This run uses the IHP SG13G2 PDK with a modified .lib file. The gates' delay, capacitance and power values were changed, so the results differ from those of the original IHP SG13G2. The other PDK files (.lef, .gds, wire RC) are unchanged.

**src/rtl/smg_scan_control_if.sv**
```systemverilog
// Bus bundle between the display scheduler and its host: scan control, display data
// load handshake, and the per-slot digit/select outputs.
interface smg_scan_control_if;
    logic        En;
    logic [23:0] Disp_Data;
    logic        Load_Req;
    logic        Lz_En;
    logic [3:0]  Number_Data;
    logic [5:0]  rScan;
    logic        Load_Ack;
    logic        Frame_Done;

    modport master (
        output En,
        output Disp_Data,
        output Load_Req,
        output Lz_En,
        input  Number_Data,
        input  rScan,
        input  Load_Ack,
        input  Frame_Done
    );

    modport slave (
        input  En,
        input  Disp_Data,
        input  Load_Req,
        input  Lz_En,
        output Number_Data,
        output rScan,
        output Load_Ack,
        output Frame_Done
    );
endinterface

```
**src/rtl/smg_scan_control.sv**
```systemverilog
// Six-digit seven-segment scan scheduler: rotates an active-low digit select at a
// programmable slot rate, with a double-buffered display value and leading-zero blanking.
module smg_scan_control #(
    parameter int unsigned SCAN_DIV   = 50000,
    parameter bit          LZ_DEFAULT = 1'b1
) (
    input logic                CLK,
    input logic                RST,
    smg_scan_control_if.slave  bus
);

    localparam int unsigned DivW = (SCAN_DIV > 1) ? $clog2(SCAN_DIV) : 1;
    localparam logic [DivW-1:0] DivLast = DivW'(SCAN_DIV - 1);

    logic [DivW-1:0] div_cnt_q, div_cnt_d;
    logic [2:0]      idx_q, idx_d;
    logic [2:0]      idx_nxt;
    logic            tick, wrap;

    logic [23:0]     pend_buf_q, pend_buf_d;
    logic            pend_valid_q, pend_valid_d;
    logic [23:0]     active_buf_q, active_buf_d;
    logic            lz_q;

    logic [5:0]      rscan_q, rscan_d;
    logic [3:0]      number_q, number_d;
    logic            load_ack_q, load_ack_d;
    logic            frame_done_q, frame_done_d;

    logic [3:0]      digit_raw;
    logic [5:0]      upper_zero;
    logic            upper_zero_sel;
    logic            blank;

    // Slot divider and digit index; both freeze while scanning is disabled.
    always_comb begin
        tick      = bus.En && (div_cnt_q == DivLast);
        wrap      = tick && (idx_q == 3'd5);
        idx_nxt   = (idx_q == 3'd5) ? 3'd0 : idx_q + 3'd1;
        div_cnt_d = div_cnt_q;
        if (bus.En) begin
            div_cnt_d = tick ? '0 : div_cnt_q + 1'b1;
        end
        idx_d = tick ? idx_nxt : idx_q;
    end

    // Double buffer: a pending value only becomes active on the frame wrap.
    always_comb begin
        pend_buf_d   = pend_buf_q;
        pend_valid_d = pend_valid_q;
        active_buf_d = active_buf_q;
        load_ack_d   = 1'b0;
        if (wrap) begin
            if (bus.Load_Req) begin
                active_buf_d = bus.Disp_Data;
                pend_valid_d = 1'b0;
                load_ack_d   = 1'b1;
            end else if (pend_valid_q) begin
                active_buf_d = pend_buf_q;
                pend_valid_d = 1'b0;
                load_ack_d   = 1'b1;
            end
        end else if (bus.Load_Req) begin
            pend_buf_d   = bus.Disp_Data;
            pend_valid_d = 1'b1;
        end
    end

    // upper_zero[k]: digits k..5 of the buffer being displayed next are all zero.
    always_comb begin
        upper_zero[5] = (active_buf_d[23:20] == 4'd0);
        upper_zero[4] = upper_zero[5] && (active_buf_d[19:16] == 4'd0);
        upper_zero[3] = upper_zero[4] && (active_buf_d[15:12] == 4'd0);
        upper_zero[2] = upper_zero[3] && (active_buf_d[11:8] == 4'd0);
        upper_zero[1] = upper_zero[2] && (active_buf_d[7:4] == 4'd0);
        upper_zero[0] = upper_zero[1] && (active_buf_d[3:0] == 4'd0);
    end

    always_comb begin
        unique case (idx_nxt)
            3'd0:    begin digit_raw = active_buf_d[3:0];   upper_zero_sel = upper_zero[0]; end
            3'd1:    begin digit_raw = active_buf_d[7:4];   upper_zero_sel = upper_zero[1]; end
            3'd2:    begin digit_raw = active_buf_d[11:8];  upper_zero_sel = upper_zero[2]; end
            3'd3:    begin digit_raw = active_buf_d[15:12]; upper_zero_sel = upper_zero[3]; end
            3'd4:    begin digit_raw = active_buf_d[19:16]; upper_zero_sel = upper_zero[4]; end
            3'd5:    begin digit_raw = active_buf_d[23:20]; upper_zero_sel = upper_zero[5]; end
            default: begin digit_raw = active_buf_d[3:0];   upper_zero_sel = upper_zero[0]; end
        endcase
    end

    // Digit 0 is never blanked so an all-zero value still shows a single "0".
    always_comb begin
        blank        = lz_q && (idx_nxt != 3'd0) && upper_zero_sel;
        rscan_d      = rscan_q;
        number_d     = number_q;
        frame_done_d = wrap;
        if (!bus.En) begin
            rscan_d = 6'b111111;
        end else if (tick) begin
            number_d = (digit_raw > 4'd9) ? 4'd10 : digit_raw;
            rscan_d  = blank ? 6'b111111 : ~(6'b000001 << idx_nxt);
        end
    end

    always_ff @(posedge CLK) begin
        if (RST) begin
            div_cnt_q    <= '0;
            idx_q        <= 3'd0;
            pend_buf_q   <= 24'd0;
            pend_valid_q <= 1'b0;
            active_buf_q <= 24'd0;
            lz_q         <= LZ_DEFAULT;
            rscan_q      <= 6'b111111;
            number_q     <= 4'd0;
            load_ack_q   <= 1'b0;
            frame_done_q <= 1'b0;
        end else begin
            div_cnt_q    <= div_cnt_d;
            idx_q        <= idx_d;
            pend_buf_q   <= pend_buf_d;
            pend_valid_q <= pend_valid_d;
            active_buf_q <= active_buf_d;
            lz_q         <= bus.Lz_En;
            rscan_q      <= rscan_d;
            number_q     <= number_d;
            load_ack_q   <= load_ack_d;
            frame_done_q <= frame_done_d;
        end
    end

    assign bus.rScan       = rscan_q;
    assign bus.Number_Data = number_q;
    assign bus.Load_Ack    = load_ack_q;
    assign bus.Frame_Done  = frame_done_q;

endmodule

```
**src/flat_wrapper.sv**
```systemverilog
// flat-port wrapper written by rule: the top's interface ports become plain ports
module smg_scan_control_flat 
#(
    parameter int unsigned SCAN_DIV   = 50000,
    parameter bit          LZ_DEFAULT = 1'b1
)
  (CLK, RST, bus_En, bus_Disp_Data, bus_Load_Req, bus_Lz_En, bus_Number_Data, bus_rScan, bus_Load_Ack, bus_Frame_Done);
  smg_scan_control_if bus_i ();
  input logic CLK;
  input logic RST;
  input wire logic [$bits(bus_i.En)-1:0] bus_En;
  input wire logic [$bits(bus_i.Disp_Data)-1:0] bus_Disp_Data;
  input wire logic [$bits(bus_i.Load_Req)-1:0] bus_Load_Req;
  input wire logic [$bits(bus_i.Lz_En)-1:0] bus_Lz_En;
  output wire logic [$bits(bus_i.Number_Data)-1:0] bus_Number_Data;
  output wire logic [$bits(bus_i.rScan)-1:0] bus_rScan;
  output wire logic [$bits(bus_i.Load_Ack)-1:0] bus_Load_Ack;
  output wire logic [$bits(bus_i.Frame_Done)-1:0] bus_Frame_Done;
  assign bus_i.En = bus_En;
  assign bus_i.Disp_Data = bus_Disp_Data;
  assign bus_i.Load_Req = bus_Load_Req;
  assign bus_i.Lz_En = bus_Lz_En;
  assign bus_Number_Data = bus_i.Number_Data;
  assign bus_rScan = bus_i.rScan;
  assign bus_Load_Ack = bus_i.Load_Ack;
  assign bus_Frame_Done = bus_i.Frame_Done;
  smg_scan_control #(.SCAN_DIV(SCAN_DIV), .LZ_DEFAULT(LZ_DEFAULT)) u_core (.CLK(CLK), .RST(RST), .bus(bus_i));
endmodule
```
**config.mk**
```make
export PLATFORM = ihp-sg13g2
export DESIGN_NAME = smg_scan_control_flat
export DESIGN_NICKNAME = d
export VERILOG_FILES = /design/src/rtl/smg_scan_control_if.sv /design/src/rtl/smg_scan_control.sv /design/src/flat_wrapper.sv
export SDC_FILE = /design/constraint.sdc
export NUM_CORES = 1
export LEC_CHECK = 0
export ABC_AREA = 1
export BUFFER_PORTS_ARGS = -buffer_cell sg13g2_buf_2
export CORE_UTILIZATION = 45
export DETAILED_ROUTE_END_ITERATION = 12
export LIB_FILES = /design/modified/sg13g2_stdcell_typ_1p20V_25C.lib
export MAX_ROUTING_LAYER = Metal4
export PLACE_DENSITY = 0.63
export SYNTH_ARGS = -nofsm -noshare
export SYNTH_HDL_FRONTEND = slang
export SYNTH_SLANG_ARGS = --single-unit
```
**constraint.sdc**
```tcl
create_clock -name CLK -period 2.89 [get_ports CLK]
set_input_delay 0.578 -clock CLK [delete_from_list [all_inputs] [get_ports CLK]]
set_output_delay 0.578 -clock CLK [all_outputs]
set_load 0.05 [all_outputs]
```
**ihp-sg13g2_excerpts/config.mk**
```make
# From ihp-sg13g2/config.mk (excerpt)
# The design's config.mk overrides what is set with ?=.
export DONT_USE_CELLS += \
sg13g2_lgcp_1 \
sg13g2_sighold \
sg13g2_slgcp_1 \
sg13g2_dfrbp_2
export MIN_ROUTING_LAYER    ?= Metal2
export MAX_ROUTING_LAYER    ?= Metal5
```
**ihp-sg13g2_excerpts/tech.lef**
```lef
# From ihp-sg13g2/lef/sg13g2_tech.lef (excerpt)
LAYER Metal2
  TYPE ROUTING ;
  DIRECTION VERTICAL ;
  PITCH 0.48 ;
  WIDTH 0.20 ;
END Metal2
LAYER Metal3
  TYPE ROUTING ;
  DIRECTION HORIZONTAL ;
  PITCH 0.42 ;
  WIDTH 0.20 ;
END Metal3
LAYER Metal4
  TYPE ROUTING ;
  DIRECTION VERTICAL ;
  PITCH 0.48 ;
  WIDTH 0.20 ;
END Metal4
LAYER Metal5
  TYPE ROUTING ;
  DIRECTION HORIZONTAL ;
  PITCH 0.42 ;
  WIDTH 0.20 ;
END Metal5
# From ihp-sg13g2/lef/sg13g2_stdcell.lef (excerpt)
SITE CoreSite
  CLASS CORE ;
  SIZE 0.48 BY 3.78 ;
END CoreSite
```
**ihp-sg13g2_excerpts/setRC.tcl**
```tcl
# From ihp-sg13g2/setRC.tcl (excerpt)
# Resistance in kohm and capacitance in pF, per um of wire. Final timing uses extracted values instead.
set_layer_rc -layer Metal2 -resistance 2.53519E-03 -capacitance 1.69121E-04
set_layer_rc -layer Metal3 -resistance 1.54329E-03 -capacitance 1.82832E-04
set_layer_rc -layer Metal4 -resistance 6.31424E-04 -capacitance 1.66454E-04
set_layer_rc -layer Metal5 -resistance 6.84051E-04 -capacitance 8.57431E-05
set_wire_rc -signal -resistance 2.07259E-03 -capacitance 1.73072E-04
set_wire_rc -clock -resistance 2.48603E-03 -capacitance 1.44812E-04
```
**ihp-sg13g2_excerpts/modified/cells.lib**
```liberty
/* Modified .lib (not the original IHP SG13G2 values) */
/* An excerpt, not the whole library; the values are the modified ones that the flow read. It holds,
   for a selection of cell families, the type with the most total area after synthesis of the first
   run. Some cells of the worst setup path after synthesis of the first run are included. Delay
   tables are given for some arcs of that path, cut to the rows and columns near its slews and
   loads. Further tables are examples, with their first few index points only. Everything else is
   left out. */
/* /design/modified/sg13g2_stdcell_typ_1p20V_25C.lib (modified) */
library (sg13g2_stdcell_typ_1p20V_25C) {
  delay_model : table_lookup;
  capacitive_load_unit (1,pf);
  leakage_power_unit : "1pW";
  time_unit : "1ns";
  voltage_unit : "1V";
  input_threshold_pct_fall : 50;
  input_threshold_pct_rise : 50;
  nom_voltage : 1.2;
  output_threshold_pct_fall : 50;
  output_threshold_pct_rise : 50;
  slew_lower_threshold_pct_fall : 20;
  slew_lower_threshold_pct_rise : 20;
  slew_upper_threshold_pct_fall : 80;
  slew_upper_threshold_pct_rise : 80;
  power_lut_template (POWER_7x7ds1) {
    variable_1 : input_transition_time;
    variable_2 : total_output_net_capacitance;
  }
  lu_table_template (TIMING_DELAY_7x7ds1) {
    variable_1 : input_net_transition;
    variable_2 : total_output_net_capacitance;
  }
  power_lut_template (passive_POWER_7x1ds1) {
    variable_1 : input_transition_time;
  }
  cell (sg13g2_a22oi_1) {
    area : 10.8486;
    cell_leakage_power : 124.979;
    pin (Y) {
      direction : "output";
      function : "!((A1*A2)+(B1*B2))";
      timing () {
        related_pin : "A1";
        timing_sense : negative_unate;
        timing_type : combinational;
        cell_rise (TIMING_DELAY_7x7ds1) {
          index_1 ("0.0186, 0.0966");
          index_2 ("0.001, 0.0234");
          values ( \
            "0.0562383, 0.192972", \
            "0.0853091, 0.22761" \
          );
        }
      }
    }
    pin (A1) {
      direction : "input";
      capacitance : 0.00291739;
      rise_capacitance : 0.00289574;
      fall_capacitance : 0.00293905;
    }
    pin (A2) {
      direction : "input";
      capacitance : 0.00290995;
      rise_capacitance : 0.00295824;
      fall_capacitance : 0.00286167;
    }
    pin (B1) {
      direction : "input";
      capacitance : 0.0028556;
      rise_capacitance : 0.00298455;
      fall_capacitance : 0.00272666;
    }
    pin (B2) {
      direction : "input";
      capacitance : 0.00283447;
      rise_capacitance : 0.00289406;
      fall_capacitance : 0.00277488;
    }
  }
  cell (sg13g2_and2_2) {
    area : 10.8864;
    cell_leakage_power : 243.971;
    pin (X) {
      direction : "output";
      function : "(A*B)";
      timing () {
        related_pin : "A";
        timing_sense : positive_unate;
        timing_type : combinational;
        cell_rise (TIMING_DELAY_7x7ds1) {
          index_1 ("0.0186, 0.0966, 0.174");
          index_2 ("0.001, 0.0468");
          values ( \
            "0.110809, 0.215874", \
            "0.159897, 0.266099", \
            "0.19503, 0.303803" \
          );
        }
      }
    }
    pin (A) {
      direction : "input";
      capacitance : 0.00243709;
      rise_capacitance : 0.00244093;
      fall_capacitance : 0.00243324;
    }
    pin (B) {
      direction : "input";
      capacitance : 0.00245109;
      rise_capacitance : 0.00250695;
      fall_capacitance : 0.00239523;
    }
  }
  cell (sg13g2_buf_1) {
    area : 7.2576;
    cell_leakage_power : 129.071;
    pin (X) {
      direction : "output";
      function : "A";
      timing () {
        related_pin : "A";
        timing_sense : positive_unate;
        timing_type : combinational;
        cell_rise (TIMING_DELAY_7x7ds1) {
          index_1 ("0.0186, 0.0966, 0.174");
          index_2 ("0.001, 0.0234, 0.039");
          values ( \
            "0.0611321, 0.141837, 0.195436", \
            "0.102058, 0.18355, 0.237236", \
            "0.127659, 0.210058, 0.263642" \
          );
        }
      }
    }
    pin (A) {
      direction : "input";
      capacitance : 0.00212759;
      rise_capacitance : 0.00215517;
      fall_capacitance : 0.00210001;
    }
  }
  cell (sg13g2_dfrbpq_1) {
    area : 48.9888;
    cell_leakage_power : 367.572;
    pin (Q) {
      direction : "output";
      function : "IQ";
      timing () {
        related_pin : "CLK";
        timing_sense : non_unate;
        timing_type : rising_edge;
        cell_rise (TIMING_DELAY_7x7ds1) {
          index_1 ("0.0186, 0.0966");
          index_2 ("0.001, 0.0234, 0.039");
          values ( \
            "0.193827, 0.274729, 0.328441", \
            "0.240415, 0.32203, 0.375886" \
          );
        }
      }
    }
    pin (CLK) {
      direction : "input";
      capacitance : 0.00288047;
      rise_capacitance : 0.00308812;
      fall_capacitance : 0.0026382;
      internal_power () {
        rise_power (passive_POWER_7x1ds1) {
          index_1 ("0.0186, 0.0966");
          values ( \
            "0.0123724, 0.0119398" \
          );
        }
      }
    }
    pin (D) {
      direction : "input";
      capacitance : 0.0014764;
      rise_capacitance : 0.00146591;
      fall_capacitance : 0.00148691;
    }
    pin (RESET_B) {
      direction : "input";
      capacitance : 0.00529013;
      rise_capacitance : 0.00530045;
      fall_capacitance : 0.00528152;
    }
    ff (IQ,IQN) {
      clear : "RESET_B'";
      clocked_on : "CLK";
      next_state : "D";
    }
  }
  cell (sg13g2_inv_1) {
    area : 5.4432;
    cell_leakage_power : 63.6332;
    pin (Y) {
      direction : "output";
      function : "!(A)";
      internal_power () {
        related_pin : "A";
        rise_power (POWER_7x7ds1) {
          index_1 ("0.0186, 0.0966");
          index_2 ("0.001, 0.0234, 0.039");
          values ( \
            "0.000941389, 0.00121057, 0.00120687", \
            "0.00094111, 0.00106073, 0.00110826" \
          );
        }
      }
    }
    pin (A) {
      direction : "input";
      capacitance : 0.00324022;
      rise_capacitance : 0.0032987;
      fall_capacitance : 0.00318175;
    }
  }
  cell (sg13g2_inv_4) {
    area : 10.8864;
    pin (Y) {
      direction : "output";
      function : "!(A)";
      timing () {
        related_pin : "A";
        timing_sense : negative_unate;
        timing_type : combinational;
        cell_rise (TIMING_DELAY_7x7ds1) {
          index_1 ("0.0186, 0.0966");
          index_2 ("0.001, 0.0936");
          values ( \
            "0.0228927, 0.115641", \
            "0.0425604, 0.173749" \
          );
        }
      }
    }
    pin (A) {
      direction : "input";
      capacitance : 0.0126798;
      rise_capacitance : 0.0129072;
      fall_capacitance : 0.0124524;
    }
  }
  cell (sg13g2_nand2_2) {
    area : 10.8864;
    cell_leakage_power : 199.138;
    pin (Y) {
      direction : "output";
      function : "!(A*B)";
      timing () {
        related_pin : "A";
        timing_sense : negative_unate;
        timing_type : combinational;
        cell_fall (TIMING_DELAY_7x7ds1) {
          index_1 ("0.0186, 0.0966, 0.174");
          index_2 ("0.001, 0.0468");
          values ( \
            "0.0308125, 0.142621", \
            "0.0540173, 0.188572", \
            "0.0671099, 0.228486" \
          );
        }
      }
    }
    pin (A) {
      direction : "input";
      capacitance : 0.00782827;
      rise_capacitance : 0.00795791;
      fall_capacitance : 0.00769864;
    }
    pin (B) {
      direction : "input";
      capacitance : 0.00799838;
      rise_capacitance : 0.00833323;
      fall_capacitance : 0.00766353;
    }
  }
  cell (sg13g2_nor2_1) {
    area : 7.2576;
    cell_leakage_power : 76.2896;
    pin (Y) {
      direction : "output";
      function : "!(A+B)";
      internal_power () {
        related_pin : "B";
        rise_power (POWER_7x7ds1) {
          index_1 ("0.0186, 0.0966, 0.174");
          index_2 ("0.001, 0.0234");
          values ( \
            "0.00199674, 0.00237021", \
            "0.00192217, 0.00214379", \
            "0.00205991, 0.00212402" \
          );
        }
      }
    }
    pin (A) {
      direction : "input";
      capacitance : 0.00407451;
      rise_capacitance : 0.00403632;
      fall_capacitance : 0.0041127;
    }
    pin (B) {
      direction : "input";
      capacitance : 0.00391154;
      rise_capacitance : 0.00401031;
      fall_capacitance : 0.00381276;
    }
  }
  cell (sg13g2_nor2_2) {
    area : 10.8864;
    pin (Y) {
      direction : "output";
      function : "!(A+B)";
      timing () {
        related_pin : "B";
        timing_sense : negative_unate;
        timing_type : combinational;
        cell_rise (TIMING_DELAY_7x7ds1) {
          index_1 ("0.0186, 0.0966, 0.174");
          index_2 ("0.001, 0.0234");
          values ( \
            "0.0251593, 0.0804469", \
            "0.0417838, 0.107926", \
            "0.0503383, 0.130907" \
          );
        }
      }
    }
    pin (A) {
      direction : "input";
      capacitance : 0.00777645;
      rise_capacitance : 0.00771518;
      fall_capacitance : 0.00783771;
    }
    pin (B) {
      direction : "input";
      capacitance : 0.00750979;
      rise_capacitance : 0.0077065;
      fall_capacitance : 0.00731306;
    }
  }
  cell (sg13g2_o21ai_1) {
    area : 9.072;
    cell_leakage_power : 94.98;
    pin (Y) {
      direction : "output";
      function : "!((A1+A2)*B1)";
      timing () {
        related_pin : "A1";
        timing_sense : negative_unate;
        timing_type : combinational;
        cell_rise (TIMING_DELAY_7x7ds1) {
          index_1 ("0.0186, 0.0966, 0.174");
          index_2 ("0.001, 0.0234");
          values ( \
            "0.0614942, 0.205737", \
            "0.0877204, 0.235549", \
            "0.104773, 0.261064" \
          );
        }
      }
    }
    pin (A1) {
      direction : "input";
      capacitance : 0.00407958;
      rise_capacitance : 0.00419166;
      fall_capacitance : 0.00396749;
    }
    pin (A2) {
      direction : "input";
      capacitance : 0.00404213;
      rise_capacitance : 0.00426832;
      fall_capacitance : 0.00381593;
    }
    pin (B1) {
      direction : "input";
      capacitance : 0.00388365;
      rise_capacitance : 0.00399254;
      fall_capacitance : 0.00377476;
    }
  }
  cell (sg13g2_or3_1) {
    area : 12.7008;
    cell_leakage_power : 107.292;
    pin (X) {
      direction : "output";
      function : "(A+B+C)";
      timing () {
        related_pin : "A";
        timing_sense : positive_unate;
        timing_type : combinational;
        cell_rise (TIMING_DELAY_7x7ds1) {
          index_1 ("0.0186, 0.0966");
          index_2 ("0.001, 0.0234, 0.039");
          values ( \
            "0.0806955, 0.165246, 0.219884", \
            "0.131802, 0.216846, 0.271434" \
          );
        }
      }
    }
    pin (A) {
      direction : "input";
      capacitance : 0.00280177;
      rise_capacitance : 0.00281319;
      fall_capacitance : 0.00279035;
    }
    pin (B) {
      direction : "input";
      capacitance : 0.00272984;
      rise_capacitance : 0.00276953;
      fall_capacitance : 0.00269015;
    }
    pin (C) {
      direction : "input";
      capacitance : 0.00259533;
      rise_capacitance : 0.00269934;
      fall_capacitance : 0.00249132;
    }
  }
  cell (sg13g2_tiehi) {
    area : 7.2576;
    cell_leakage_power : 44.1302;
    pin (L_HI) {
      direction : "output";
      function : "1";
    }
  }
}
```
(results with the modified .lib)
Yosys cells after proc, flatten, opt, wreduce, memory -nomap -nowiden
Cells that the tools add are included.
{"block": "word_totals", "elab_cells": 56, "input_bits": 29, "register_bits": 81}
{"block": "op_classes", "add_sub_neg": 2, "order_cmp": 1, "bitwise": 3, "mux": 11, "shifts": 1, "reduce_logical": 21, "n_eq_ne": 7}
{"op": "$mux W24", "count": 3}
{"op": "$logic_not A4 Y1", "count": 6}
{"op": "$pmux W4 S5", "count": 1}
{"op": "$add A16 B1 Y16 const B", "count": 1}
{"op": "$eq A16 B16 Y1 const B", "count": 1}
{"op": "$mux W16", "count": 1}
{"op": "$eq A3 B3 Y1 const B", "count": 3}
{"op": "$logic_and A1 B1 Y1", "count": 9}
{"op": "$eq A3 B2 Y1 const B", "count": 2}
{"op": "$mux W6", "count": 1}
{"op": "$not A6 Y6", "count": 1}
{"op": "$reduce_or A2 Y1", "count": 3}
{"op": "$shl A1 B3 Y6 const A", "count": 1}
{"op": "$pmux W1 S5", "count": 1}
{"op": "$gt A4 B4 Y1 const B", "count": 1}
{"op": "$mux W4", "count": 1}
{"op": "$reduce_and A2 Y1", "count": 2}
{"op": "$add A3 B1 Y3 const B", "count": 1}
{"op": "$eq A3 B1 Y1 const B", "count": 1}
{"op": "$mux W3", "count": 1}
{"op": "$reduce_bool A3 Y1", "count": 1}
{"op": "$mux W1", "count": 2}
{"op": "$not A1 Y1", "count": 2}

Longest topological paths before layout
Gate-level depths: netlist of the first run.
{"block": "depth", "word_depth": 13, "ltp_mapped": 21, "ltp_nobuf": 21}

Worst setup path after synthesis of the first run
No wires, ideal clock.
{"block": "synth_path", "path_kind": "input-to-reg", "start": "input port bus_En", "end": "register u_core.div_cnt_q[15]", "cell_stages": 21, "arrival_time_ps": 2022, "t_required_ps": 2738, "n_path_buf": 0, "setup_ps": 152, "slack_ps": 716, "path_cell_list": "inv_4 > nor2b_2 > and2_2 > nand2_2 > inv_4 > nand2_2 > nor2_2 > nand2_2 > inv_4 > nand2_2 > nor2_2 > inv_4 > nor2_2 > nand2_2 > inv_4 > nand2_2 > nor2b_2 > nand2_2 > nor2b_2 > nor2b_2 > nor3_2"}
{"block": "synth_via", "elab_chain_len": 2}
{"item": "start, declared", "line": "flat_wrapper.sv:11", "source": "input wire logic [$bits(bus_i.En)-1:0] bus_En;"}
{"item": "$logic_and A1 B1 Y1", "line": "smg_scan_control.sv:37", "source": "tick = bus.En && (div_cnt_q == DivLast);"}
{"item": "$mux W16", "line": "smg_scan_control.sv:42", "source": "div_cnt_d = tick ? '0 : div_cnt_q + 1'b1;"}
{"item": "end signal, assigned", "line": "smg_scan_control.sv:118", "source": "div_cnt_q <= div_cnt_d;"}
{"item": "end, declared", "line": "smg_scan_control.sv:15", "source": "logic [DivW-1:0] div_cnt_q, div_cnt_d;"}
Several ways; a longest one is shown, not always the timed one.
A chain may end at the register's enable or synchronous reset.

Worst setup path in the final report of the first run
{"block": "layout_path", "start": "register u_core.div_cnt_q[2]", "end": "register u_core.rscan_q[3] (netlist: u_core.bus.rScan[3])"}
{"block": "layout_via", "elab_chain_len": 13, "elab_cells_between_ends": 18, "classes_between": "eq/ne: 1; mux: 3; reduce/logical: 14"}
{"item": "$eq A16 B16 Y1 *", "line": "smg_scan_control.sv:37"}
{"item": "$logic_and A1 B1 Y1 *", "line": "smg_scan_control.sv:37"}
{"item": "$logic_and A1 B1 Y1", "line": "smg_scan_control.sv:38", "source": "wrap = tick && (idx_q == 3'd5);"}
{"item": "$mux W24", "line": "smg_scan_control.sv:53", "source": "if (wrap) begin"}
{"item": "$logic_not A4 Y1, on equally long branches", "line": "smg_scan_control.sv:71, smg_scan_control.sv:72"}
{"item": "$logic_and A1 B1 Y1", "line": "smg_scan_control.sv:72", "source": "upper_zero[4] = upper_zero[5] && (active_buf_d[19:16] == 4'd0);"}
{"item": "$logic_and A1 B1 Y1", "line": "smg_scan_control.sv:73", "source": "upper_zero[3] = upper_zero[4] && (active_buf_d[15:12] == 4'd0);"}
{"item": "$logic_and A1 B1 Y1", "line": "smg_scan_control.sv:74", "source": "upper_zero[2] = upper_zero[3] && (active_buf_d[11:8] == 4'd0);"}
{"item": "$logic_and A1 B1 Y1", "line": "smg_scan_control.sv:75", "source": "upper_zero[1] = upper_zero[2] && (active_buf_d[7:4] == 4'd0);"}
{"item": "$logic_and A1 B1 Y1", "line": "smg_scan_control.sv:76", "source": "upper_zero[0] = upper_zero[1] && (active_buf_d[3:0] == 4'd0);"}
{"item": "$pmux W1 S5", "line": "smg_scan_control.sv:80", "source": "unique case (idx_nxt)"}
{"item": "$logic_and A1 B1 Y1", "line": "smg_scan_control.sv:93", "source": "blank = lz_q && (idx_nxt != 3'd0) && upper_zero_sel;"}
{"item": "$mux W6", "line": "smg_scan_control.sv:101", "source": "rscan_d = blank ? 6'b111111 : ~(6'b000001 << idx_nxt);"}
{"item": "end signal, assigned", "line": "smg_scan_control.sv:124", "source": "rscan_q <= rscan_d;"}
{"item": "end, declared", "line": "smg_scan_control.sv:25", "source": "logic [5:0] rscan_q, rscan_d;"}
Every way passes the cells marked *; elsewhere a longest branch is shown, timed or not.

Cells and area after synthesis of the first run, for the excerpt's cell types
{"lib_cell": "dfrbpq_1", "count": 81, "total_area_um2": 3968.1}
{"lib_cell": "inv_1", "count": 106, "total_area_um2": 577.0}
{"lib_cell": "nor2_1", "count": 68, "total_area_um2": 493.5}
{"lib_cell": "a22oi_1", "count": 44, "total_area_um2": 477.3}
{"lib_cell": "o21ai_1", "count": 45, "total_area_um2": 408.2}
{"lib_cell": "buf_1", "count": 15, "total_area_um2": 108.9}
{"lib_cell": "nand2_2", "count": 10, "total_area_um2": 108.9}
{"lib_cell": "inv_4", "count": 7, "total_area_um2": 76.2}
{"lib_cell": "nor2_2", "count": 3, "total_area_um2": 32.7}
{"lib_cell": "or3_1", "count": 1, "total_area_um2": 12.7}
{"lib_cell": "and2_2", "count": 1, "total_area_um2": 10.9}
{"lib_cell": "tiehi", "count": 1, "total_area_um2": 7.3}
{"lib_cell": "types not in the excerpt (19)", "count": 154, "total_area_um2": 1529.5}
{"lib_cell": "total", "count": 536, "total_area_um2": 7811.1}

Cell delays on the worst setup path before layout of the first run
No wires, ideal clock.
{"block": "synth_launch", "path_kind": "input-to-reg", "port_arrival_ns": 0.5780}
{"lib_cell": "inv_4", "arc": "A -> Y", "edges": "rise -> fall", "input_transition_ns": 0.0000, "load_pF": 0.0153, "arc_delay_ns": 0.0274, "out_arrival_ns": 0.6054}
{"lib_cell": "nor2b_2", "arc": "A -> Y", "edges": "fall -> rise", "input_transition_ns": 0.0204, "load_pF": 0.0104, "arc_delay_ns": 0.0481, "out_arrival_ns": 0.6535}
{"lib_cell": "and2_2", "arc": "A -> X", "edges": "rise -> rise", "input_transition_ns": 0.0504, "load_pF": 0.0162, "arc_delay_ns": 0.1658, "out_arrival_ns": 0.8194}
{"lib_cell": "nand2_2", "arc": "A -> Y", "edges": "rise -> fall", "input_transition_ns": 0.0698, "load_pF": 0.0124, "arc_delay_ns": 0.0777, "out_arrival_ns": 0.8971}
{"lib_cell": "inv_4", "arc": "A -> Y", "edges": "fall -> rise", "input_transition_ns": 0.0634, "load_pF": 0.0160, "arc_delay_ns": 0.0528, "out_arrival_ns": 0.9499}
{"lib_cell": "nand2_2", "arc": "A -> Y", "edges": "rise -> fall", "input_transition_ns": 0.0434, "load_pF": 0.0105, "arc_delay_ns": 0.0629, "out_arrival_ns": 1.0128}
{"lib_cell": "nor2_2", "arc": "B -> Y", "edges": "fall -> rise", "input_transition_ns": 0.0560, "load_pF": 0.0162, "arc_delay_ns": 0.0742, "out_arrival_ns": 1.0869}
{"lib_cell": "nand2_2", "arc": "A -> Y", "edges": "rise -> fall", "input_transition_ns": 0.0718, "load_pF": 0.0124, "arc_delay_ns": 0.0785, "out_arrival_ns": 1.1654}
{"lib_cell": "inv_4", "arc": "A -> Y", "edges": "fall -> rise", "input_transition_ns": 0.0641, "load_pF": 0.0160, "arc_delay_ns": 0.0530, "out_arrival_ns": 1.2184}
{"lib_cell": "nand2_2", "arc": "A -> Y", "edges": "rise -> fall", "input_transition_ns": 0.0436, "load_pF": 0.0105, "arc_delay_ns": 0.0629, "out_arrival_ns": 1.2814}
{"lib_cell": "nor2_2", "arc": "B -> Y", "edges": "fall -> rise", "input_transition_ns": 0.0526, "load_pF": 0.0210, "arc_delay_ns": 0.0859, "out_arrival_ns": 1.3673}
{"lib_cell": "inv_4", "arc": "A -> Y", "edges": "rise -> fall", "input_transition_ns": 0.0863, "load_pF": 0.0111, "arc_delay_ns": 0.0532, "out_arrival_ns": 1.4205}
{"lib_cell": "nor2_2", "arc": "B -> Y", "edges": "fall -> rise", "input_transition_ns": 0.0357, "load_pF": 0.0162, "arc_delay_ns": 0.0680, "out_arrival_ns": 1.4884}
{"lib_cell": "nand2_2", "arc": "A -> Y", "edges": "rise -> fall", "input_transition_ns": 0.0719, "load_pF": 0.0124, "arc_delay_ns": 0.0785, "out_arrival_ns": 1.5670}
{"lib_cell": "inv_4", "arc": "A -> Y", "edges": "fall -> rise", "input_transition_ns": 0.0666, "load_pF": 0.0163, "arc_delay_ns": 0.0542, "out_arrival_ns": 1.6212}
{"lib_cell": "nand2_2", "arc": "A -> Y", "edges": "rise -> fall", "input_transition_ns": 0.0445, "load_pF": 0.0106, "arc_delay_ns": 0.0635, "out_arrival_ns": 1.6846}
{"lib_cell": "nor2b_2", "arc": "A -> Y", "edges": "fall -> rise", "input_transition_ns": 0.0589, "load_pF": 0.0163, "arc_delay_ns": 0.0723, "out_arrival_ns": 1.7569}
{"lib_cell": "nand2_2", "arc": "A -> Y", "edges": "rise -> fall", "input_transition_ns": 0.0727, "load_pF": 0.0137, "arc_delay_ns": 0.0822, "out_arrival_ns": 1.8392}
{"lib_cell": "nor2b_2", "arc": "A -> Y", "edges": "fall -> rise", "input_transition_ns": 0.0678, "load_pF": 0.0116, "arc_delay_ns": 0.0628, "out_arrival_ns": 1.9020}
{"lib_cell": "nor2b_2", "arc": "B_N -> Y", "edges": "rise -> rise", "input_transition_ns": 0.0594, "load_pF": 0.0077, "arc_delay_ns": 0.0958, "out_arrival_ns": 1.9978}
{"lib_cell": "nor3_2", "arc": "C -> Y", "edges": "rise -> fall", "input_transition_ns": 0.0454, "load_pF": 0.0015, "arc_delay_ns": 0.0243, "out_arrival_ns": 2.0220}
{"block": "synth_capture", "arrival_time_ns": 2.0220, "t_required_ns": 2.7379, "slack_ns": 0.7159}

(results with the modified .lib)
==> results of run 1 <==
## cell type report
class | count | share of cell area
clock buffers | 17 | 0.0426
clock inverters | 15 | 0.00888
inverters | 117 | 0.0742
multi-input cells | 312 | 0.313
flip-flops and latches | 81 | 0.432
tie cells | 81 | 0.0639
repair buffers | 71 | 0.0653
## cells by family after synthesis
kind of cell | share of synthesized area
simple gates | 0.203
buf+inv | 0.122
compound gates | 0.166
flops | 0.508
other cells | 0.000929
## path summary, 6_finish.rpt
| path | from | end | cells after the start |
|---|---|---|---|
| setup / recovery | u_core.div_cnt_q[2] | u_core.bus.rScan[3] | 16 |
| setup reg to reg | u_core.div_cnt_q[2] | u_core.bus.rScan[3] | 16 |
| hold / removal | bus_Lz_En | u_core.lz_q | 3 |
| hold reg to reg | u_core.div_cnt_q[0] | u_core.div_cnt_q[0] | 2 |
## registers in the layout, summed over array words and instances, names as in the netlist
| name | count |
|---|---|
| u_core.pend_valid_q | 1 |
| u_core.lz_q | 1 |
| u_core.bus.rScan | 6 |
| u_core.pend_buf_q | 24 |
| u_core.bus.Number_Data | 4 |
| u_core.idx_q | 3 |
| u_core.bus.Frame_Done | 1 |
| u_core.bus.Load_Ack | 1 |
| u_core.div_cnt_q | 16 |
| u_core.active_buf_q | 24 |
## synth_stat cells
cell        n  share of area
a21oi_1    42          0.049
a221oi_1    2         0.0037
a22oi_1    44          0.061
and2_1      1         0.0012
and2_2      1         0.0014
buf_1      15          0.014
buf_2       3         0.0035
buf_4       3         0.0056
buf_8       4          0.012
dfrbpq_1   81           0.51
inv_1     106          0.074
inv_2       4         0.0037
inv_4       7         0.0098
nand2_1    10         0.0093
nand2_2    10          0.014
nand2b_1    6         0.0070
nand3_1     7         0.0081
nand3b_1    1         0.0016
nand4_1     4         0.0056
nor2_1     68          0.063
nor2_2      3         0.0042
nor2b_1    32          0.037
nor2b_2     5         0.0081
nor3_1     23          0.027
nor3_2      4         0.0084
nor4_1      1         0.0014
nor4_2      1         0.0028
o21ai_1    45          0.052
or2_1       1         0.0012
or3_1       1         0.0016
tiehi       1        0.00093
## power breakdown
part           switching, mW  internal, mW
combinational         0.0750        0.0340
sequential           0.00500          1.71
clock                  0.309         0.443
## metrics by stage
stage | utilization | std cells | power [mW] | hold slack, ps
after CTS | 0.546 | 694 | 2.59 | 342
after detailed placement | 0.518 | 662 | 1.84 | 359
after global placement | 0.518 | 662 | 1.84 | 353
after floorplan | - | 616 | 1.80 | 338
after global routing | 0.546 | 694 | 2.66 | 335
final | 0.546 | 694 | 2.57 | 353
## worst reg2reg max path: stages (launching register included)
cell,delay [ps]
dfrbpq_1,280
nand4_1,420
nor3_2,320
buf_1,210
a21oi_1,190
nor2_1,80
inv_1,60
nor2b_1,50
nor2b_1,100
nor2b_1,40
nor2b_1,60
nor2b_1,40
nor2b_1,50
nor2b_1,40
nor2b_2,80
nor2b_1,40
o21ai_1,70
## layer usage
layer,vias to the layer above,share of wire
Metal3,36,0.45
Metal1,2008,-
Metal4,0,0.014
Metal2,1584,0.54
Metal5,-,0
==> results.sh, run 1 <==
export IMPL_status="finished, violations left"
export IMPL_violations="fanout limit"
export IMPL_num_vias=3628
export IMPL_cts_made_buffers=17
export IMPL_syn_inst=536
export IMPL_postCtsSetupBuffers=0
export IMPL_vdd_drop_max_v=0.00690
export IMPL_grt_pass1_vias=3857
export IMPL_nWellTaps=0
export IMPL_routabilityCongestion=0.597
export IMPL_n_antenna_cell=0
export IMPL_rsz0062_at_grt="no"
export IMPL_cp_common_cell="nor2b_1"
export IMPL_wl_per_cell_um=20.0
export IMPL_ff2ff_setup_slack_ps=620
export IMPL_seq_area_frac_synth=0.508
export IMPL_dp_hpwl_mm=11.0
export IMPL_synth_seq_cells=81
export IMPL_syn_area_per_cell_um2=14.6
export IMPL_synth_cell_types=31
export IMPL_synth_area_um2=7810
export IMPL_cp_cell_sequence="nand4_1 -> nor3_2 -> buf_1 -> a21oi_1 -> nor2_1 -> inv_1 -> nor2b_1 -> nor2b_1 -> nor2b_1 -> nor2b_1 -> nor2b_1 -> nor2b_1 -> nor2b_1 -> nor2b_2 -> nor2b_1 -> o21ai_1"
export IMPL_power_density_nw_per_um2=280
export IMPL_layout_common_cells="121 x inv_1, 81 x dfrbpq_1, 81 x tiehi"
export IMPL_drtAntennaViolNets=0
export IMPL_grt_usage=0.0987
export IMPL_die_w_um=167
export IMPL_hold_class="in2reg"
export IMPL_cts_hold_fix_buffers=0
export IMPL_drtPass1Iterations=4
export IMPL_setup_viol=0
export IMPL_fillers=1015
export IMPL_htree_levels=4
export IMPL_maxSlewHeadroom=0.827
export IMPL_clk_pin_slew_ps=50
export IMPL_metal3_usage=0.116
export IMPL_die_h_um=167
export IMPL_top_usage_layer="Metal2"
export IMPL_clockBufferDepth=2
export IMPL_start_util=0.464
export IMPL_cts_tree="built"
export IMPL_die_area_um2=27800
export IMPL_wirelength_mm=13.9
export IMPL_portBuffers=40
export IMPL_layout_setup_ws_ps=618
export IMPL_fin_area_um2=9190
export IMPL_required_ps=3150
export IMPL_start_kind="flop"
export IMPL_cap_violations=0
export IMPL_crit_path_top_delay_cell="nand4_1"
export IMPL_wl_metal3_mm=6.17
export IMPL_clkLatencyLatePin_ps=420
export IMPL_clock_root_buffer="buf_4"
export IMPL_clock_skew_ps=5.28
export IMPL_maxSlewViolCount=0
export IMPL_nets=710
export IMPL_timing_final_hold_violations=0
export IMPL_critical_path_max_stage_delay_ps=420
export IMPL_overflow=0
export IMPL_place_area_um2=8720
export IMPL_gr_usage_metal2=0.175
export IMPL_yosys_warnings=1
export IMPL_area_growth_pct=17.7
export IMPL_dp_slack_ps=362
export IMPL_multiInputGateArea_um2=2880
export IMPL_max_freq_mhz=440
export IMPL_antenna_found_initial=0
export IMPL_wl_metal2_mm=7.50
export IMPL_grtUsagemetal4=0
export IMPL_layout_commonest_cell="inv_1"
export IMPL_drive_gt1_frac=0.138
export IMPL_worst_ep_arrival_time_ps=2530
export IMPL_crit_fanout=8
export IMPL_crit_type="reg2reg"
export IMPL_fp_row_count=34
export IMPL_drt_iter0_drc=139
export IMPL_path_buf_inv=2
export IMPL_tightest_slew_ps=434
export IMPL_ios=41
export IMPL_endpoint_kind="flop"
export IMPL_tns_ps=0
export IMPL_finalCriticalPeriod_ps=2270
export IMPL_cpLargestDelayFamily="simple AND/OR/NAND/NOR gates"
export IMPL_register_area_um2=3970
export IMPL_viasPerCell=5.23
export IMPL_core_um2=16800
export IMPL_p_leak_nw=402
export IMPL_finalCritPeriodShare=0.786
export IMPL_ctsResizeCount=0
export IMPL_wl_metal4_um=189
export IMPL_route_detailed_drc=0
export IMPL_grt_max_degree=17
export IMPL_grt_pass1_wl_mm=22.9
export IMPL_cts_sinks=81
export IMPL_drv_fanout=1
No activity file was read; power rests on OpenSTA's default activity.
==> inputs of run 2 (changes only) <==
- ABC_AREA: 1 -> 0
- PLACE_DENSITY: 0.63 -> 0.65
- clock period: 2.89 -> 1.8 ns (I/O delays scaled with it)
(results with the modified .lib)
==> results.sh, run 2 <==
export IMPL_status="finished, violations left"
export IMPL_violations="fanout limit, setup timing"
export IMPL_synth_area_leaders="dfrbpq_1 47%, nand2_1 6.8%, nor2_1 4.6%"
export IMPL_top_regs="u_core.active_buf_q: 24 flops, u_core.pend_buf_q: 24 flops, u_core.div_cnt_q: 16 flops"
export IMPL_synth_simple_area_share=0.293
export IMPL_fp_row_count=35
export IMPL_worst_ep_arrival_time_ps=2430
export IMPL_tightest_slew_ps=316
export IMPL_grt_usage=0.123
export IMPL_die_area_um2=29400
export IMPL_htree_levels=4
export IMPL_start_util=0.466
export IMPL_start_kind="flop"
export IMPL_route_detailed_drc=0
export IMPL_critical_path_max_stage_delay_ps=330
export IMPL_viasPerCell=5.56
export IMPL_clock_root_buffer="buf_4"
export IMPL_cts_made_buffers=17
export IMPL_grt_pass1_wl_mm=29.6
export IMPL_n_antenna_cell=0
export IMPL_crit_path_top_delay_cell="and4_2"
export IMPL_clk_pin_slew_ps=40
export IMPL_grt_pass1_vias=4731
export IMPL_layout_common_cells="117 x buf_1, 81 x tiehi, 79 x dfrbpq_1"
export IMPL_antenna_found_initial=0
export IMPL_portBuffers=40
export IMPL_nets=851
export IMPL_syn_inst=560
export IMPL_die_h_um=171
export IMPL_drive_gt1_frac=0.158
export IMPL_final_cells=835
export IMPL_timing_final_hold_violations=0
export IMPL_fillers=1005
export IMPL_clkLatencyLatePin_ps=410
export IMPL_grt_max_degree=17
export IMPL_synth_area_um2=8380
export IMPL_crit_fanout=8
export IMPL_tns_ps=-4300
export IMPL_seq_area_frac_synth=0.474
export IMPL_overflow=0
export IMPL_synth_mux_area_frac=0.0108
export IMPL_drv_fanout=1
export IMPL_max_freq_mhz=462
export IMPL_yosys_warnings=1
export IMPL_synth_comb_area_leader="simple AND/OR/NAND/NOR gates"
export IMPL_yosys_area_share_xor_xnor=0.0294
export IMPL_finalCritPeriodShare=1.20
export IMPL_power_density_nw_per_um2=380
export IMPL_routabilityCongestion=0.614
export IMPL_vdd_drop_max_v=0.0172
export IMPL_ios=41
export IMPL_place_area_um2=10200
export IMPL_finalCriticalPeriod_ps=2160
export IMPL_cap_violations=0
export IMPL_synth_top_area_frac=0.474
export IMPL_cp_cell_sequence="nand4_1 -> buf_4 -> or3_1 -> nor4_2 -> buf_8 -> a22oi_1 -> and3_1 -> o21ai_1 -> and4_2 -> or2_1 -> a21oi_2"
export IMPL_synth_compound_gate_area_share=0.122
export IMPL_cts_sinks=81
export IMPL_synth_seq_cells=81
export IMPL_p_leak_nw=396
export IMPL_endpoint_kind="flop"
export IMPL_crit_type="reg2reg"
export IMPL_dp_hpwl_mm=14.7
export IMPL_num_vias=4642
export IMPL_wl_metal4_um=729
export IMPL_synth_main_ff_cell="dfrbpq_1"
export IMPL_area_growth_pct=32.2
export IMPL_yosysMostFrequentCell="dfrbpq_1"
export IMPL_maxSlewViolCount=0
export IMPL_nWellTaps=0
export IMPL_drtPass1Iterations=4
export IMPL_whs_ps=149
export IMPL_clock_skew_ps=6.45
export IMPL_core_um2=18000
export IMPL_die_w_um=171
export IMPL_cts_tree="built"
export IMPL_wl_metal3_mm=8.47
export IMPL_syn_area_per_cell_um2=15.0
export IMPL_layout_commonest_cell="buf_1"
export IMPL_layout_setup_ws_ps=-365
export IMPL_synth_common_cells="81 x dfrbpq_1, 78 x nand2_1, 53 x nor2_1, 37 x a21oi_1, 37 x inv_1"
export IMPL_clockBufferDepth=2
export IMPL_rsz0062_at_grt="yes"
export IMPL_synth_top_area_cell="dfrbpq_1"
export IMPL_dp_cells=776
export IMPL_drt_iter0_drc=263
export IMPL_wl_metal2_mm=9.64
export IMPL_wl_per_cell_um=22.6
export IMPL_required_ps=2070
export IMPL_synth_cell_types=33
export IMPL_drtAntennaViolNets=0
export IMPL_fin_area_um2=11100
export IMPL_register_area_um2=3970
export IMPL_setup_viol=18
export IMPL_wirelength_mm=18.8
export IMPL_multiInputGateArea_um2=3900
export IMPL_maxSlewHeadroom=0.874
export IMPL_hold_class="in2reg"
[run 2: report_power, final]
group	switching (mW)	internal (mW)	total (mW)
Sequential	0.0141	2.74	2.75
Clock	0.521	0.710	1.23
Combinational	0.138	0.0868	0.225
Total	0.673	3.53	4.21
[run 2: final cells by class]
type                    instances  share of cell area
flip-flops and latches         81               0.359
multi-input cells             398               0.352
repair buffers                206               0.175
tie cells                      81              0.0531
clock buffers                  17              0.0354
inverters                      37              0.0182
clock inverters                15             0.00737
[run 2: final timing paths]
path | to | slack, ps | from | depth (start not counted)
min | u_core.div_cnt_q[5] | 150 | RST | 2
max reg2reg | u_core.bus.Number_Data[1] | -360 | u_core.div_cnt_q[2] | 11
max | u_core.bus.Number_Data[1] | -360 | u_core.div_cnt_q[2] | 11
min reg2reg | u_core.bus.Number_Data[0] | 360 | u_core.bus.Number_Data[0] | 2
[run 2: kinds of logic after synthesis]
family / after synthesis
flip-flops: 81
buffers and inverters: 80
AO/OA/AOI/OAI: 103
XOR/XNOR: 17
other: 1
AND/OR/NAND/NOR: 273
multiplexers: 5
[run 2: worst max-delay path: cells and delay by family (launching register included)]
| family | cells | cell delay, ps |
|---|---|---|
| AO/OA/AOI/OAI | 3 | 260 |
| buffers and inverters | 2 | 330 |
| AND/OR/NAND/NOR | 6 | 1200 |
| flip-flops | 1 | 230 |
[run 2: stage by stage]
step | setup slack, ps | util | total power, mW
2_1_floorplan | -403 | - | 2.91
3_3_place_gp | -320 | 0.566 | 2.99
3_5_place_dp | -392 | 0.566 | 3.00
4_1_cts | -331 | 0.603 | 4.23
5_1_grt | -474 | 0.616 | 4.34
6_report | -365 | 0.616 | 4.21
[run 2: per-layer routing]
layer   track usage  up-vias  part of all wire
Metal3        0.144      131              0.45
Metal2        0.218     2085              0.51
Metal1            -     2426                 -
Metal4      0.00232        0             0.039
Metal5            -        -                 0
[run 2: repair_timing]
item / 4_1_cts / 5_1_grt
hold buffers: 0 / 0
setup buffers: 18 / 15
endpoints found under the setup margin: 37 / 49
gates resized for setup: 15 / 30
pin swaps: 16 / 26
==> inputs of run 3 (changes only) <==
- MAX_ROUTING_LAYER: Metal4 -> not set
(results with the modified .lib)
==> results.sh, run 3 (synthesis results as in run 2) <==
export IMPL_drt_iter0_drc=222
export IMPL_layout_commonest_cell="buf_1"
export IMPL_finalCriticalPeriod_ps=2180
export IMPL_p_sw_uw=675
export IMPL_clk_pin_slew_ps=40
export IMPL_top_regs="u_core.active_buf_q: 24 flops, u_core.pend_buf_q: 24 flops, u_core.div_cnt_q: 16 flops"
export IMPL_cts_made_buffers=17
export IMPL_pwr_share_comb=0.053
export IMPL_power_density_nw_per_um2=380
export IMPL_num_vias=4652
export IMPL_dp_slack_ps=-392
export IMPL_start_kind="flop"
export IMPL_cap_violations=0
export IMPL_wl_metal2_mm=9.49
export IMPL_overflow=0
export IMPL_crit_type="reg2reg"
export IMPL_grt_pass1_vias=4696
export IMPL_clockBufferDepth=2
export IMPL_power_total_mw=4.21
export IMPL_required_ps=2070
export IMPL_drive_gt1_frac=0.153
export IMPL_clkLatencyLatePin_ps=420
export IMPL_area_growth_pct=32.1
export IMPL_die_area_um2=29400
export IMPL_drtPass1Iterations=4
export IMPL_nets=852
export IMPL_worst_ep_arrival_time_ps=2440
export IMPL_grt_max_degree=17
export IMPL_whs_ps=143
export IMPL_cts_tree="built"
export IMPL_timing_final_hold_violations=0
export IMPL_core_um2=18000
export IMPL_tightest_slew_ps=314
export IMPL_routabilityCongestion=0.490
export IMPL_wl_metal3_mm=8.53
export IMPL_final_cells=836
export IMPL_hold_class="in2reg"
export IMPL_fp_row_count=35
export IMPL_maxSlewHeadroom=0.875
export IMPL_vdd_drop_max_v=0.0172
export IMPL_dp_cells=776
export IMPL_die_h_um=171
export IMPL_grt_usage=0.0890
export IMPL_endpoint_kind="flop"
export IMPL_ios=41
export IMPL_clock_root_buffer="buf_4"
export IMPL_n_antenna_cell=0
export IMPL_swShare=0.160
export IMPL_wl_per_cell_um=22.4
export IMPL_tns_ps=-4330
export IMPL_p_seq_frac=0.653
export IMPL_p_int_mw=3.53
export IMPL_clock_skew_ps=11.8
export IMPL_dp_hpwl_mm=14.7
export IMPL_route_detailed_drc=0
export IMPL_htree_levels=4
export IMPL_nWellTaps=0
export IMPL_drtAntennaViolNets=0
export IMPL_max_freq_mhz=460
export IMPL_p_leak_nw=396
export IMPL_start_util=0.466
export IMPL_wirelength_mm=18.7
export IMPL_rsz0062_at_grt="yes"
export IMPL_grt_pass1_wl_mm=29.6
export IMPL_cts_sinks=81
export IMPL_p_clk_frac=0.293
export IMPL_maxSlewViolCount=0
export IMPL_drv_fanout=1
export IMPL_antenna_found_initial=0
export IMPL_finalCritPeriodShare=1.21
export IMPL_wl_metal4_um=726
export IMPL_crit_fanout=5
export IMPL_setup_viol=18
export IMPL_viasPerCell=5.56
export IMPL_layout_setup_ws_ps=-376
export IMPL_portBuffers=40
export IMPL_layout_common_cells="119 x buf_1, 81 x tiehi, 80 x dfrbpq_1"
export IMPL_die_w_um=171
export IMPL_violations="fanout limit, setup timing"
export IMPL_status="finished, violations left"
[run 3: routing by layer]
| metal | part of all wire | GRT usage | up-vias |
|---|---|---|---|
| Metal1 | - | - | 2430 |
| Metal4 | 0.039 | 0.00232 | 0 |
| Metal3 | 0.46 | 0.145 | 126 |
| Metal2 | 0.51 | 0.215 | 2096 |
| Metal5 | 0 | 0 | - |
[run 3: repair_timing]
item                                    4_1_cts  5_1_grt
hold buffers                                  0        0
resized for setup                            15       25
setup buffers                                18       14
cloned                                        0        0
pin swaps                                    16       28
endpoints found under the setup margin       37       49
[run 3: path summary, 6_finish.rpt]
check / from / endpoint / slack, ps / cells after the start
worst max-delay path: u_core.div_cnt_q[2] / u_core.bus.rScan[4] / -380 / 12
worst min-delay path: RST / u_core.div_cnt_q[5] / 140 / 2
worst max register to register: u_core.div_cnt_q[2] / u_core.bus.rScan[4] / -380 / 12
worst min register to register: u_core.bus.Number_Data[0] / u_core.bus.Number_Data[0] / 360 / 2
[run 3: worst max-delay path: stages (launching register included)]
cell and delay (ps):
dfrbpq_1 230, nand4_1 150, buf_4 150, or3_1 230, nor4_2 190, buf_2 180, nand2b_1 160, nand3_1 120
nand4_1 210, nor4_2 120, o21ai_1 100, buf_8 120, nand3_1 50
[run 3: power by group through the flow]
stage | combinational (mW) | sequential (mW) | clock (mW)
final | 0.225 | 2.75 | 1.23
after global routing | 0.248 | 2.75 | 1.35
after floorplan | 0.126 | 2.78 | 0
after detailed placement | 0.211 | 2.79 | 0
after global placement | 0.207 | 2.79 | 0
after CTS | 0.214 | 2.75 | 1.27
[run 3: final cells by class]
class / instances / area [µm²]
fill: 1002 / 6900
sequential: 81 / 3970
multi-input combinational: 398 / 3890
timing repair buffer: 207 / 1940
tie: 81 / 588
clock buffer: 17 / 392
inverter: 37 / 201
clock inverter: 15 / 81.6
[run 3: through the flow]
stage | area, µm² | util
detailed placement | 10200 | 0.566
global route | 11100 | 0.616
finish | 11100 | 0.616
CTS | 10800 | 0.603
global placement | 10200 | 0.566
floorplan | 9020 | -
